===== config.mk =====
export PLATFORM = asap7
export DESIGN_NAME = buffer_arbiter_16
export DESIGN_NICKNAME = d
export VERILOG_FILES = /design/src/rtl/buffer_arbiter_16.sv
export SDC_FILE = /design/constraint.sdc
export NUM_CORES = 1
export LEC_CHECK = 0
export BUFFER_PORTS_ARGS = -buffer_cell BUFx4_ASAP7_75t_R
export CAP_MARGIN = 30
export CORE_ASPECT_RATIO = 0.5
export CORE_MARGIN = 1.5
export CORE_UTILIZATION = 57
export CORNER = BC
export CTS_BUF_LIST = BUFx4_ASAP7_75t_R BUFx8_ASAP7_75t_R
export DETAILED_ROUTE_END_ITERATION = 8
export PLACE_DENSITY = 0.89
export SKIP_LAST_GASP = 1
export SYNTH_ARGS = -nofsm -noshare
export SYNTH_HDL_FRONTEND = slang
export SYNTH_SLANG_ARGS = --single-unit

===== constraint.sdc =====
# times in ps, capacitances in fF
create_clock -name clk -period 370 [get_ports clk]
set_clock_uncertainty 5 [all_clocks]
set_input_delay 55.5 -clock clk [delete_from_list [all_inputs] [get_ports clk]]
set_output_delay 55.5 -clock clk [all_outputs]
set_load 2 [all_outputs]

===== src/rtl/buffer_arbiter_16.sv =====
// Round-robin burst arbiter sharing one registered 16-bit valid/ready output stage
// between the DLX core (port 0) and the sharpening engine (port 1).
module buffer_arbiter_16 #(
   parameter int unsigned DW = 16,
   parameter int unsigned LW = 4
) (
   input  logic          clk,
   input  logic          rst_n,
   input  logic          req0,
   input  logic [LW-1:0] len0,
   input  logic [DW-1:0] d0,
   input  logic          vld0,
   input  logic          req1,
   input  logic [LW-1:0] len1,
   input  logic [DW-1:0] d1,
   input  logic          vld1,
   output logic          gnt0,
   output logic          gnt1,
   output logic [DW-1:0] out_d,
   output logic          out_vld,
   input  logic          out_rdy,
   output logic          busy,
   output logic          done
);

   typedef enum logic [1:0] {
      S_IDLE   = 2'd0,
      S_BURST0 = 2'd1,
      S_BURST1 = 2'd2
   } state_t;

   state_t        state_q;
   state_t        state_d;
   logic          ptr_q;
   logic [LW-1:0] len_q;
   logic [LW-1:0] count_q;
   logic          accept_c;
   logic          last_c;
   logic [DW-1:0] word_c;

   // State register
   always_ff @(posedge clk or negedge rst_n) begin
      if (!rst_n) state_q <= S_IDLE;
      else        state_q <= state_d;
   end

   // Next state: grant on request (pointer breaks ties), leave on last word or request drop
   always_comb begin
      state_d = state_q;
      case (state_q)
         S_IDLE: begin
            if (req0 && (!req1 || !ptr_q)) state_d = S_BURST0;
            else if (req1)                 state_d = S_BURST1;
         end
         S_BURST0: if (last_c || !req0) state_d = S_IDLE;
         S_BURST1: if (last_c || !req1) state_d = S_IDLE;
         default:  state_d = S_IDLE;
      endcase
   end

   // Word acceptance from the granted port while the output register can take it
   always_comb begin
      accept_c = 1'b0;
      word_c   = d0;
      case (state_q)
         S_BURST0: accept_c = vld0 && (!out_vld || out_rdy);
         S_BURST1: begin
            accept_c = vld1 && (!out_vld || out_rdy);
            word_c   = d1;
         end
         default: accept_c = 1'b0;
      endcase
      last_c = accept_c && (count_q == len_q);
   end

   // Grant, status, burst length/count and round-robin pointer
   always_ff @(posedge clk or negedge rst_n) begin
      if (!rst_n) begin
         gnt0    <= 1'b0;
         gnt1    <= 1'b0;
         busy    <= 1'b0;
         done    <= 1'b0;
         ptr_q   <= 1'b0;
         len_q   <= '0;
         count_q <= '0;
      end else begin
         gnt0 <= (state_d == S_BURST0);
         gnt1 <= (state_d == S_BURST1);
         busy <= (state_d != S_IDLE);
         done <= last_c;
         if (state_q == S_IDLE) begin
            count_q <= '0;
            if (state_d == S_BURST1)      len_q <= len1;
            else if (state_d == S_BURST0) len_q <= len0;
         end else begin
            if (accept_c) count_q <= count_q + LW'(1);
            if (state_d == S_IDLE) ptr_q <= (state_q == S_BURST0);
         end
      end
   end

   // Output register drains on its own, independent of the burst state
   always_ff @(posedge clk or negedge rst_n) begin
      if (!rst_n) begin
         out_d   <= '0;
         out_vld <= 1'b0;
      end else if (accept_c) begin
         out_d   <= word_c;
         out_vld <= 1'b1;
      end else if (out_rdy) begin
         out_vld <= 1'b0;
      end
   end

endmodule


===== asap7_excerpts/config.mk =====
# From asap7/config.mk (excerpt)
# The design's config.mk overrides what is set with ?=.
export DONT_USE_CELLS          = *x1p*_ASAP7* *xp*_ASAP7*
export DONT_USE_CELLS          += SDF* ICG*
export IO_PLACER_H             ?= M4
export IO_PLACER_V             ?= M5
export PLACE_DENSITY ?= 0.60
export MIN_ROUTING_LAYER       ?= M2
export MIN_CLK_ROUTING_LAYER   ?= M4
export MAX_ROUTING_LAYER       ?= M7

===== asap7_excerpts/tech.lef =====
# From asap7/lef/asap7_tech_1x_201209.lef (excerpt)
LAYER M1
  TYPE ROUTING ;
  DIRECTION VERTICAL ;
  PITCH 0.036 ;
  WIDTH 0.018 ;
END M1
LAYER M2
  TYPE ROUTING ;
  DIRECTION HORIZONTAL ;
  WIDTH 0.018 ;
  PITCH 0.045 0.036 ;
END M2
LAYER M3
  TYPE ROUTING ;
  DIRECTION VERTICAL ;
  PITCH 0.036 ;
  WIDTH 0.018 ;
END M3
LAYER M4
  TYPE ROUTING ;
  DIRECTION HORIZONTAL ;
  PITCH 0.048 ;
  WIDTH 0.024 ;
END M4
LAYER M5
  TYPE ROUTING ;
  DIRECTION VERTICAL ;
  PITCH 0.048 ;
  WIDTH 0.024 ;
END M5
LAYER M6
  TYPE ROUTING ;
  DIRECTION HORIZONTAL ;
  PITCH 0.064 ;
  WIDTH 0.032 ;
END M6
LAYER M7
  TYPE ROUTING ;
  DIRECTION VERTICAL ;
  PITCH 0.064 ;
  WIDTH 0.032 ;
  TYPE ROUTING ;
  DIRECTION VERTICAL ;
END M7
# From asap7/lef/asap7sc7p5t_28_R_1x_220121a.lef (excerpt)
SITE asap7sc7p5t
  CLASS CORE ;
  SIZE 0.054 BY 0.270 ;
END asap7sc7p5t

===== asap7_excerpts/setRC.tcl =====
# From asap7/setRC.tcl (excerpt)
# Resistance in kohm and capacitance in fF, per um of wire. Final timing uses extracted values instead.
set_layer_rc -layer M2 -resistance 4.62311E-02 -capacitance 1.84542E-01
set_layer_rc -layer M3 -resistance 3.63251E-02 -capacitance 1.53955E-01
set_layer_rc -layer M4 -resistance 2.03083E-02 -capacitance 1.89434E-01
set_layer_rc -layer M5 -resistance 1.93005E-02 -capacitance 1.71593E-01
set_layer_rc -layer M6 -resistance 1.18619E-02 -capacitance 1.76146E-01
set_layer_rc -layer M7 -resistance 1.25311E-02 -capacitance 1.47030E-01
set_wire_rc -signal -resistance 3.23151E-02 -capacitance 1.73323E-01
set_wire_rc -clock -resistance 5.13971E-02 -capacitance 1.44549E-01

===== asap7_excerpts/cells.lib =====
/* An excerpt, not the whole library; the values are those that the flow read. Cells: for some kinds
   of gate, the type with the most total area after synthesis (run 1). It also covers part of the
   worst setup path after layout (run 1). Delay tables are given for some arcs of that path. Further
   tables are examples, with their first few index points only. Units and nominal conditions, the
   same in each file, are given once. Everything else is left out. */
/* asap7/lib/NLDM/asap7sc7p5t_INVBUF_RVT_FF_nldm_220122.lib.gz */
library (asap7sc7p5t_INVBUF_RVT_FF_nldm_211120) {
  delay_model : table_lookup;
  capacitive_load_unit (1,ff);
  leakage_power_unit : "1pW";
  time_unit : "1ps";
  voltage_unit : "1V";
  nom_temperature : 0;
  nom_voltage : 0.77;
  operating_conditions (PVT_0P77V_0C) {
    process : 1;
    temperature : 0;
    voltage : 0.77;
  }
  lu_table_template (delay_template_7x7_x1) {
    variable_1 : input_net_transition;
    variable_2 : total_output_net_capacitance;
  }
  cell (INVx3_ASAP7_75t_R) {
    area : 0.0729;
    pin (Y) {
      direction : output;
      function : "!A";
      timing () {
        related_pin : "A";
        timing_sense : negative_unate;
        timing_type : combinational;
        cell_rise (delay_template_7x7_x1) {
          index_1 ("5, 10, 20, 40, 80, 160, 320");
          index_2 ("1.44, 2.88, 5.76, 11.52, 23.04, 46.08, 92.16");
          values ( \
            "4.33433, 5.65107, 8.23892, 13.3623, 23.5217, 43.7981, 84.3737", \
            "5.52383, 7.24391, 9.95335, 15.153, 25.1597, 45.4934, 86.1484", \
            "7.22276, 9.47072, 13.0249, 18.538, 28.7518, 48.9035, 89.4119", \
            "9.57215, 12.661, 17.4437, 24.6843, 35.7871, 55.9873, 96.3347", \
            "12.9264, 17.0005, 23.4641, 32.9358, 47.7739, 70.1984, 110.854", \
            "17.9092, 23.2924, 31.8372, 44.9038, 64.3855, 94.2093, 139.247", \
            "25.3584, 32.4478, 43.6872, 61.1956, 87.5443, 127.245, 186.824" \
          );
        }
      }
    }
    pin (A) {
      direction : input;
      capacitance : 1.95945;
    }
  }
}
/* asap7/lib/NLDM/asap7sc7p5t_OA_RVT_FF_nldm_211120.lib.gz */
library (asap7sc7p5t_OA_RVT_FF_nldm_211120) {
  lu_table_template (delay_template_7x7_x1) {
    variable_1 : input_net_transition;
    variable_2 : total_output_net_capacitance;
  }
  cell (OA21x2_ASAP7_75t_R) {
    area : 0.10206;
    leakage_power () {
      value : 118.393;
    }
    pin (Y) {
      direction : output;
      function : "(A1 * B) + (A2 * B)";
    }
    pin (A1) {
      direction : input;
      capacitance : 0.618357;
    }
    pin (A2) {
      direction : input;
      capacitance : 0.64849;
    }
    pin (B) {
      direction : input;
      capacitance : 0.636321;
    }
  }
  cell (OAI21x1_ASAP7_75t_R) {
    area : 0.11664;
    pin (Y) {
      direction : output;
      function : "(!A1 * !A2) + (!B)";
      timing () {
        related_pin : "A2";
        timing_sense : negative_unate;
        timing_type : combinational;
        cell_fall (delay_template_7x7_x1) {
          index_1 ("5, 10, 20, 40, 80, 160, 320");
          index_2 ("0.72, 1.44, 2.88, 5.76, 11.52, 23.04, 46.08");
          values ( \
            "6.1407, 7.62529, 10.5357, 16.291, 27.7669, 50.6991, 96.5487", \
            "7.03989, 8.62288, 11.5487, 17.3292, 28.7951, 51.7664, 97.5718", \
            "8.36556, 10.1542, 13.3661, 19.3591, 30.8321, 53.7934, 99.5353", \
            "10.1684, 12.3779, 16.1787, 22.8269, 34.9538, 57.8568, 103.512", \
            "12.2802, 15.118, 19.957, 28.0669, 41.8763, 65.9036, 111.606", \
            "14.4928, 18.3007, 24.6923, 35.2034, 52.0272, 79.6169, 127.832", \
            "16.2646, 21.3055, 29.7408, 43.5864, 65.4117, 99.0525, 155.253" \
          );
        }
      }
    }
    pin (A1) {
      direction : input;
      capacitance : 1.23921;
    }
    pin (A2) {
      direction : input;
      capacitance : 1.07892;
    }
    pin (B) {
      direction : input;
      capacitance : 1.37889;
    }
  }
}
/* asap7/lib/NLDM/asap7sc7p5t_SIMPLE_RVT_FF_nldm_211120.lib.gz */
library (asap7sc7p5t_SIMPLE_RVT_FF_nldm_250407) {
  lu_table_template (delay_template_7x7) {
    variable_1 : input_net_transition;
    variable_2 : total_output_net_capacitance;
  }
  power_lut_template (power_template_7x7) {
    variable_1 : input_transition_time;
    variable_2 : total_output_net_capacitance;
  }
  cell (AND3x1_ASAP7_75t_R) {
    area : 0.08748;
    pin (Y) {
      direction : output;
      function : "(A * B * C)";
      timing () {
        related_pin : "B";
        timing_sense : positive_unate;
        timing_type : combinational;
        cell_rise (delay_template_7x7) {
          index_1 ("5, 10, 20, 40, 80, 160, 320");
          index_2 ("0.72, 1.44, 2.88, 5.76, 11.52, 23.04, 46.08");
          values ( \
            "16.7725, 19.377, 23.8259, 31.8249, 47.072, 77.2787, 137.556", \
            "17.7186, 20.3156, 24.7689, 32.771, 48.0234, 78.2219, 138.515", \
            "19.5793, 22.1907, 26.653, 34.652, 49.9277, 80.1295, 140.418", \
            "22.2795, 24.9614, 29.5257, 37.6974, 53.023, 83.2383, 143.532", \
            "26.2325, 28.9676, 33.5729, 41.7565, 57.2065, 87.5833, 147.897", \
            "31.7725, 34.6854, 39.4779, 47.7063, 63.1082, 93.4879, 153.993", \
            "39.2848, 42.629, 47.7858, 56.3258, 71.9671, 102.407, 162.912" \
          );
        }
      }
    }
    pin (A) {
      direction : input;
      capacitance : 0.653322;
    }
    pin (B) {
      direction : input;
      capacitance : 0.612447;
    }
    pin (C) {
      direction : input;
      capacitance : 0.645417;
    }
  }
  cell (NAND2x1_ASAP7_75t_R) {
    area : 0.08748;
    cell_leakage_power : 73.0228;
    leakage_power () {
      value : 73.0228;
    }
    pin (Y) {
      direction : output;
      function : "(!A) + (!B)";
      internal_power () {
        related_pin : "B";
        rise_power (power_template_7x7) {
          index_1 ("5, 10, 20");
          index_2 ("0.72, 1.44");
          values ( \
            "0.258992, 0.283162", \
            "0.236216, 0.257186", \
            "0.228164, 0.240709" \
          );
        }
      }
    }
    pin (A) {
      direction : input;
      capacitance : 1.07898;
    }
    pin (B) {
      direction : input;
      capacitance : 1.08055;
    }
  }
}
/* asap7/lib/NLDM/asap7sc7p5t_SEQ_RVT_FF_nldm_220123.lib */
library (asap7sc7p5t_SEQ_RVT_FF_nldm_220123) {
  power_lut_template (passive_power_template_7x1) {
    variable_1 : input_transition_time;
  }
  cell (DFFASRHQNx1_ASAP7_75t_R) {
    area : 0.37908;
    leakage_power () {
      value : 190.671;
    }
    pin (QN) {
      direction : output;
      function : "IQN";
    }
    pin (CLK) {
      direction : input;
      capacitance : 0.503152;
      internal_power () {
        when : "(!D * !RESETN * !SETN * !QN)";
        rise_power (passive_power_template_7x1) {
          index_1 ("5, 10");
          values ( \
            "0.3345, 0.32966" \
          );
        }
      }
    }
    pin (D) {
      direction : input;
      capacitance : 0.623429;
    }
    pin (RESETN) {
      direction : input;
      capacitance : 0.802909;
    }
    pin (SETN) {
      direction : input;
      capacitance : 1.16446;
    }
    ff (IQN,IQNN) {
      clear : "!SETN";
      clocked_on : "CLK";
      next_state : "!D";
      preset : "!RESETN";
    }
  }
}

-- Cells and area after synthesis (run 1), for the excerpt's cell types
- cells by type (library cell ; number ; area (um^2)):
    DFFASRHQNx1 ; 30 ; 11.372
    NAND2x1 ; 23 ; 2.012
    OA21x2 ; 17 ; 1.735
    AND3x1 ; 18 ; 1.575
    OAI21x1 ; 3 ; 0.350
    INVx3 ; 1 ; 0.073
    types not in the excerpt (20) ; 89 ; 7.946
    total ; 181 ; 25.063

-- Cell delays on the worst setup path of the routed design (run 1)
Extracted parasitics: loads include the wires, and delays are computed at the effective capacitance, not at the whole load.
- path kind: flip-flop to flip-flop
- clock arrival at the launching flip-flop: 39.4 ps
- arc by arc (library cell ; timing arc ; transitions ; input wire delay (ps) ; input slew (ps) ; output load (fF) ; cell delay (ps) ; arrival at the output (ps)):
    DFFASRHQNx1 ; CLK->QN ; rise->fall ; 0.0 ; 13.7 ; 10.14 ; 70.0 ; 109.4
    INVx3 ; A->Y ; fall->rise ; 0.6 ; 65.2 ; 2.47 ; 14.3 ; 124.3
    AND3x1 ; B->Y ; rise->rise ; 0.1 ; 17.5 ; 2.66 ; 25.4 ; 149.7
    OAI21x1 ; A2->Y ; rise->fall ; 0.3 ; 21.3 ; 10.57 ; 28.6 ; 178.7
    BUFx3 ; A->Y ; fall->fall ; 1.2 ; 53.6 ; 22.66 ; 39.3 ; 219.1
    NAND2x1 ; B->Y ; fall->rise ; 5.1 ; 47.9 ; 0.95 ; 15.5 ; 239.8
    OA21x2 ; B->Y ; rise->rise ; 0.1 ; 17.1 ; 0.97 ; 17.6 ; 257.5
- arrival: 257.6 ps
- required time: 391.8 ps
- slack: 134.3 ps

==> flow_summary.ini, run 1 <==
[status]
outcome = completed

[sta]
worst_pin_slew_ps = 72.4
whs_ps = 16.6
finalCriticalPeriod_ps = 236
hold_viol = 0
finalSetupViolCount = 0
fin_setup_tns_ps = 0
max_slew_margin = 0.774
max_freq_mhz = 4240
rsz0062_at_grt = false
min_period_over_period = 0.637
slew_violations = 0

[clocking]
cts_resized = 0
cts_setup_buffers = 0
clk_pin_slew_worst_paths_ps = 14
clockBufferDepth = 2
numCtsBuffers = 5
htreeDepth = 2
cts_tree = built
ctsHoldBuffers = 0
cts_sinks = 30
insertion_delay_ps = 40
cts_root_buffer = BUFx4

[die]
coreArea_um2 = 40.4
initial_core_util = 0.621
ioPinCount = 68
die_area_um2 = 95.2
rows = 16
fp.dieW_um = 12.4
dieHeight_um = 7.69

[synth]
synth_top_area_share = 0.454
synthAdderAreaFrac = 0
synth_most_common_cell = DFFASRHQNx1
synth_comb_area_leader = compound AO/OA/AOI/OAI gates
netlist_instances = 181
synthSimpleGateAreaFrac = 0.202
avgSynthCellArea_um2 = 0.138
syn_area_um2 = 25.1
synth-compound-area-share = 0.212
synth.area.top_cells = DFFASRHQNx1, NAND2x1, OA21x2, AND3x1, AO21x1
synth_top_cell_by_area = DFFASRHQNx1
yosys-top-cells-count = DFFASRHQNx1, INVx1, NAND2x1
async_flop_share = 1.00
ys_types = 26
synth_xor_area_frac = 0.0407
synth_seq_cells = 30
ys.flop_type = DFFASRHQNx1
yosysWarnings = 1
yosysSeqAreaShare = 0.454

[worst_setup_path]
cp.required_ps = 392
worstSetupPathType = reg -> reg
cp-end-kind = flip-flop
cp_cell_sequence = INVx3, AND3x1, OAI21x1, BUFx3, NAND2x1, OA21x2
crit_fanout = 24
cp_data_arrival_time_ps = 258
cpPeakStageDelay_ps = 70
worstPathBufferInverterCount = 2
start_kind = flip-flop
slowest_stage = DFFASRHQNx1
crit_family = flip-flops

[placement]
placed_area_um2 = 33.3
gp_congestion = 0.507
port_buffers = 67
hpwl_um = 440

[route]
wl_um = 552
drc_errors = 0
dr_total_vias = 1939
postRouteAntennaNets = 0
drt_iter0_markers = 26
wl_per_cell_um = 1.79
dr.pass1.iters = 2
via_per_inst = 6.30

[worst_hold_path]
hold_class = in -> async

[global_route]
grt_remaining_overflow = 0
grt_pass1_wl_um = 895
grt_max_degree = 31
grt_pass1_vias = 1966
grt_usage = 0.0738

[cells_and_area]
fin_nets = 323
syn2layout_area_growth_pct = 35.7
n_antenna_cell = 0
finalInstanceArea_um2 = 34.0
layout-drive-gt1-share = 0.399

[power_and_ir_drop]
power_density_nw_per_um2 = 21500
vdd_drop_max_mv = 7.12
p_leak_nw = 18.3

[flow_run]
drv_cap = 0
path summary, 6_finish.rpt:
| kind | startpoint | end | slack (ps) | cells after the start |
|---|---|---|---|---|
| min in group clk | len0[0] | len_q[0]$_DFFE_PN0P_ | 28 | 3 |
| worst min-delay path | rst_n | count_q[3]$_DFFE_PN0P_ | 17 | 1 |
| worst min register to register | len_q[2]$_DFFE_PN0P_ | len_q[2]$_DFFE_PN0P_ | 39 | 1 |
| max in group asynchronous | rst_n | out_d[4]$_DFFE_PN0P_ | 323 | 1 |
| worst max-delay path | state_q[0]$_DFF_PN0_ | out_d[9]$_DFFE_PN0P_ | 134 | 6 |
| worst max register to register | state_q[0]$_DFF_PN0_ | out_d[9]$_DFFE_PN0P_ | 134 | 6 |
power by group:
part           internal, W  switching (W)
clock network    0.0000450      0.0000394
logic             0.000216       0.000183
registers         0.000196      0.0000524
total             0.000457       0.000275
cell type report:
type | instances | area [um^2]
multi-input combinational | 113 | 11.4
sequential | 30 | 11.4
timing repair buffer | 70 | 7.10
fill | 199 | 6.36
tie | 30 | 1.31
inverter | 26 | 1.17
tap | 32 | 0.933
clock buffer | 7 | 0.714
cell usage in the layout (no fill, tap or decap):
master and instances:
BUFx4 74, OAI22x1 4, AND3x1 18, OR3x1 3
NAND2x1 23, XNOR2x2 2, OA211x2 2, OAI21x1 3
INVx3 1, OR2x2 3, AOI21x1 6, AO21x1 18
BUFx3 3, TIEHIx1 30, AND4x1 1, AND2x2 3
OA21x2 17, NAND2x2 2, INVx1 25, XNOR2x1 4
NOR2x1 1, OA22x2 1, AND3x2 2, DFFASRHQNx1 30
metal layers:
| metal | track usage | wire [um] | vias to the layer above |
|---|---|---|---|
| M1 | - | - | 740 |
| M2 | 0.151 | 183 | 1010 |
| M7 | 0 | 0 | - |
| M6 | 0 | 0 | 0 |
| M3 | 0.143 | 256 | 139 |
| M4 | 0.0305 | 61 | 50 |
| M5 | 0.0388 | 50 | 0 |
flip-flops by register name, indices dropped and copies added, names as in the netlist:
register,flops
out_d,16
count_q,4
len_q,4
busy,1
done,1
gnt1,1
out_vld,1
ptr_q,1
state_q,1
logic make-up after synthesis:
logic type	Yosys count
and+or+nand+nor	56
AOI/OAI and AO/OA	51
buffers and inverters	37
DFF	30
xor gates and xnor gates	6
other	1
metrics by stage:
step | total power (W) | std cells | util | worst slack [ps]
after CTS | 0.000734 | 308 | 0.842 | 137
final | 0.000732 | 308 | 0.842 | 134
after global placement | 0.000643 | 301 | 0.825 | 147
after floorplan | 0.000548 | 210 | - | 190
after global routing | 0.000759 | 308 | 0.842 | 128
after detailed placement | 0.000650 | 301 | 0.825 | 141
Power figures use the tool's default switching activity.
==> run 2, diff against run 1 <==
Settings changed: CORE_UTILIZATION 57 to 47, PLACE_DENSITY 0.89 to 0.79.
Clock period 370 ps to 210 ps, I/O delays scaled along.
==> run 2 against run 1 <==
Net effect: flip-flop and latch count is the same; cell count up 2.9%; via count decreased by 2.8%; routed wire length is 4.5% lower; sequential power up 71%; combinational power rose by 81%; non-clock buffer count grew 4; register-to-register slack worse by 120 ps; largest cell class unchanged.
==> flow_summary.ini, run 2 (synthesis gave the netlist of run 1 again) <==
[clocking]
cts_root_buffer = BUFx4
clockBufferDepth = 2
htreeDepth = 2
cts_tree = built
cts_resized = 0
numCtsBuffers = 5
cts_sinks = 30
clk_pin_slew_worst_paths_ps = 15
insertion_delay_ps = 40

[sta]
max_slew_margin = 0.814
rsz0062_at_grt = false
max_freq_mhz = 5100
fin_setup_tns_ps = 0
finalSetupViolCount = 0
slew_violations = 0
finalCriticalPeriod_ps = 196
whs_ps = 3.65
worst_pin_slew_ps = 59.6
hold_viol = 0
min_period_over_period = 0.934

[cells_and_area]
top_regs = out_d (16), count_q (4), len_q (4)
regMostFlops = out_d
syn2layout_area_growth_pct = 38.2
stdcell_count = 317
layout-drive-gt1-share = 0.409
final_cell_mix = BUFx4, DFFASRHQNx1, TIEHIx1, INVx1, NAND2x1
n_antenna_cell = 0
fin_nets = 327
final_common_cell = BUFx4
largest_reg_flops = 16

[worst_setup_path]
start_kind = flip-flop
crit_fanout = 19
slowest_stage = DFFASRHQNx1
worstSetupPathType = reg -> out
cp-end-kind = output pin
cp.required_ps = 174
cpPeakStageDelay_ps = 50
cp_data_arrival_time_ps = 160
cp_cell_sequence = INVx1, BUFx3, BUFx4

[die]
dieHeight_um = 8.16
ioPinCount = 68
rows = 18
die_area_um2 = 109
initial_core_util = 0.500
coreArea_um2 = 50.1
fp.dieW_um = 13.3

[global_route]
grt_pass1_vias = 1841
grt_max_degree = 34
grt_pass1_wl_um = 852
grt_usage = 0.0599
grt_remaining_overflow = 0

[worst_hold_path]
hold_class = in -> reg

[route]
wl_m3_um = 228
dr_total_vias = 1885
via_per_inst = 5.95
routed-wl-m4_um = 45
drc_errors = 0
wl_m2_um = 181
wl_per_cell_um = 1.66
top_layer = M5
postRouteAntennaNets = 0
wl_um = 527
drt_iter0_markers = 12
dr.pass1.iters = 2

[power_and_ir_drop]
vdd_drop_max_mv = 15.2
p_leak_nw = 18.9
power_density_nw_per_um2 = 37800

[placement]
gp_congestion = 0.501
hpwl_um = 427
port_buffers = 67
dp.cells = 305

[flow_run]
drv_cap = 0

[status]
outcome = completed
run 2: cell types whose count changed in the layout (fill, tap and decap cells not counted), sizes merged:
| cell | change |
|---|---|
| BUF | +4 |
| INV | +1 |
run 2: worst max-delay path: cells and delay by family (launching register included):
family | cells | cell delay [ps]
buf+inv | 3 | 68
flops | 1 | 50
run 2: worst paths after layout:
kind | end | cells after the start | slack, ps | from
worst max-delay path | gnt1 | 3 | 14 | gnt1$_DFF_PN0_
worst min-delay path | len_q[0]$_DFFE_PN0P_ | 3 | 4 | len0[0]
worst max register to register | len_q[3]$_DFFE_PN0P_ | 5 | 19 | state_q[0]$_DFF_PN0_
worst min register to register | len_q[1]$_DFFE_PN0P_ | 1 | 40 | len_q[1]$_DFFE_PN0P_
max in group asynchronous | busy$_DFF_PN0_ | 2 | 177 | rst_n
min in group asynchronous | out_d[13]$_DFFE_PN0P_ | 2 | 4 | rst_n
run 2: final cells by class:
cell class	count	area, um^2
inverter	26	1.17
sequential	30	11.4
multi-input combinational	113	11.4
tap	36	1.05
fill	280	15.5
tie	30	1.31
clock inverter	1	0.0583
timing repair buffer	74	7.49
clock buffer	7	0.787
run 2: what timing repair did:
item | CTS | global route
endpoints found under the setup margin | 0 | 1
hold endpoints to repair | 30 | 0
setup buffers | 0 | 3
hold buffers | 1 | 0
run 2: layer usage:
layer	vias to the layer above	track usage
M7	-	0
M6	0	0
M5	0	0.0468
M4	57	0.0213
M3	125	0.111
M2	954	0.119
M1	749	-
run 2: where the power goes:
group,leakage (nW),switching [W],internal (W)
Sequential,3.54,0.0000790,0.000345
Combinational,14.7,0.000330,0.000395
Clock,0.641,0.0000721,0.0000907
run 2: per-stage QoR:
stage	cell area [um^2]	power [W]	util	worst slack, ps
detailed placement	33.5	0.00114	0.668	20.4
global route	34.6	0.00136	0.691	7.49
finish	34.6	0.00131	0.691	13.9
global placement	33.5	0.00113	0.668	24.8
CTS	34.4	0.00131	0.686	3.95
floorplan	26.3	0.000965	-	30.4
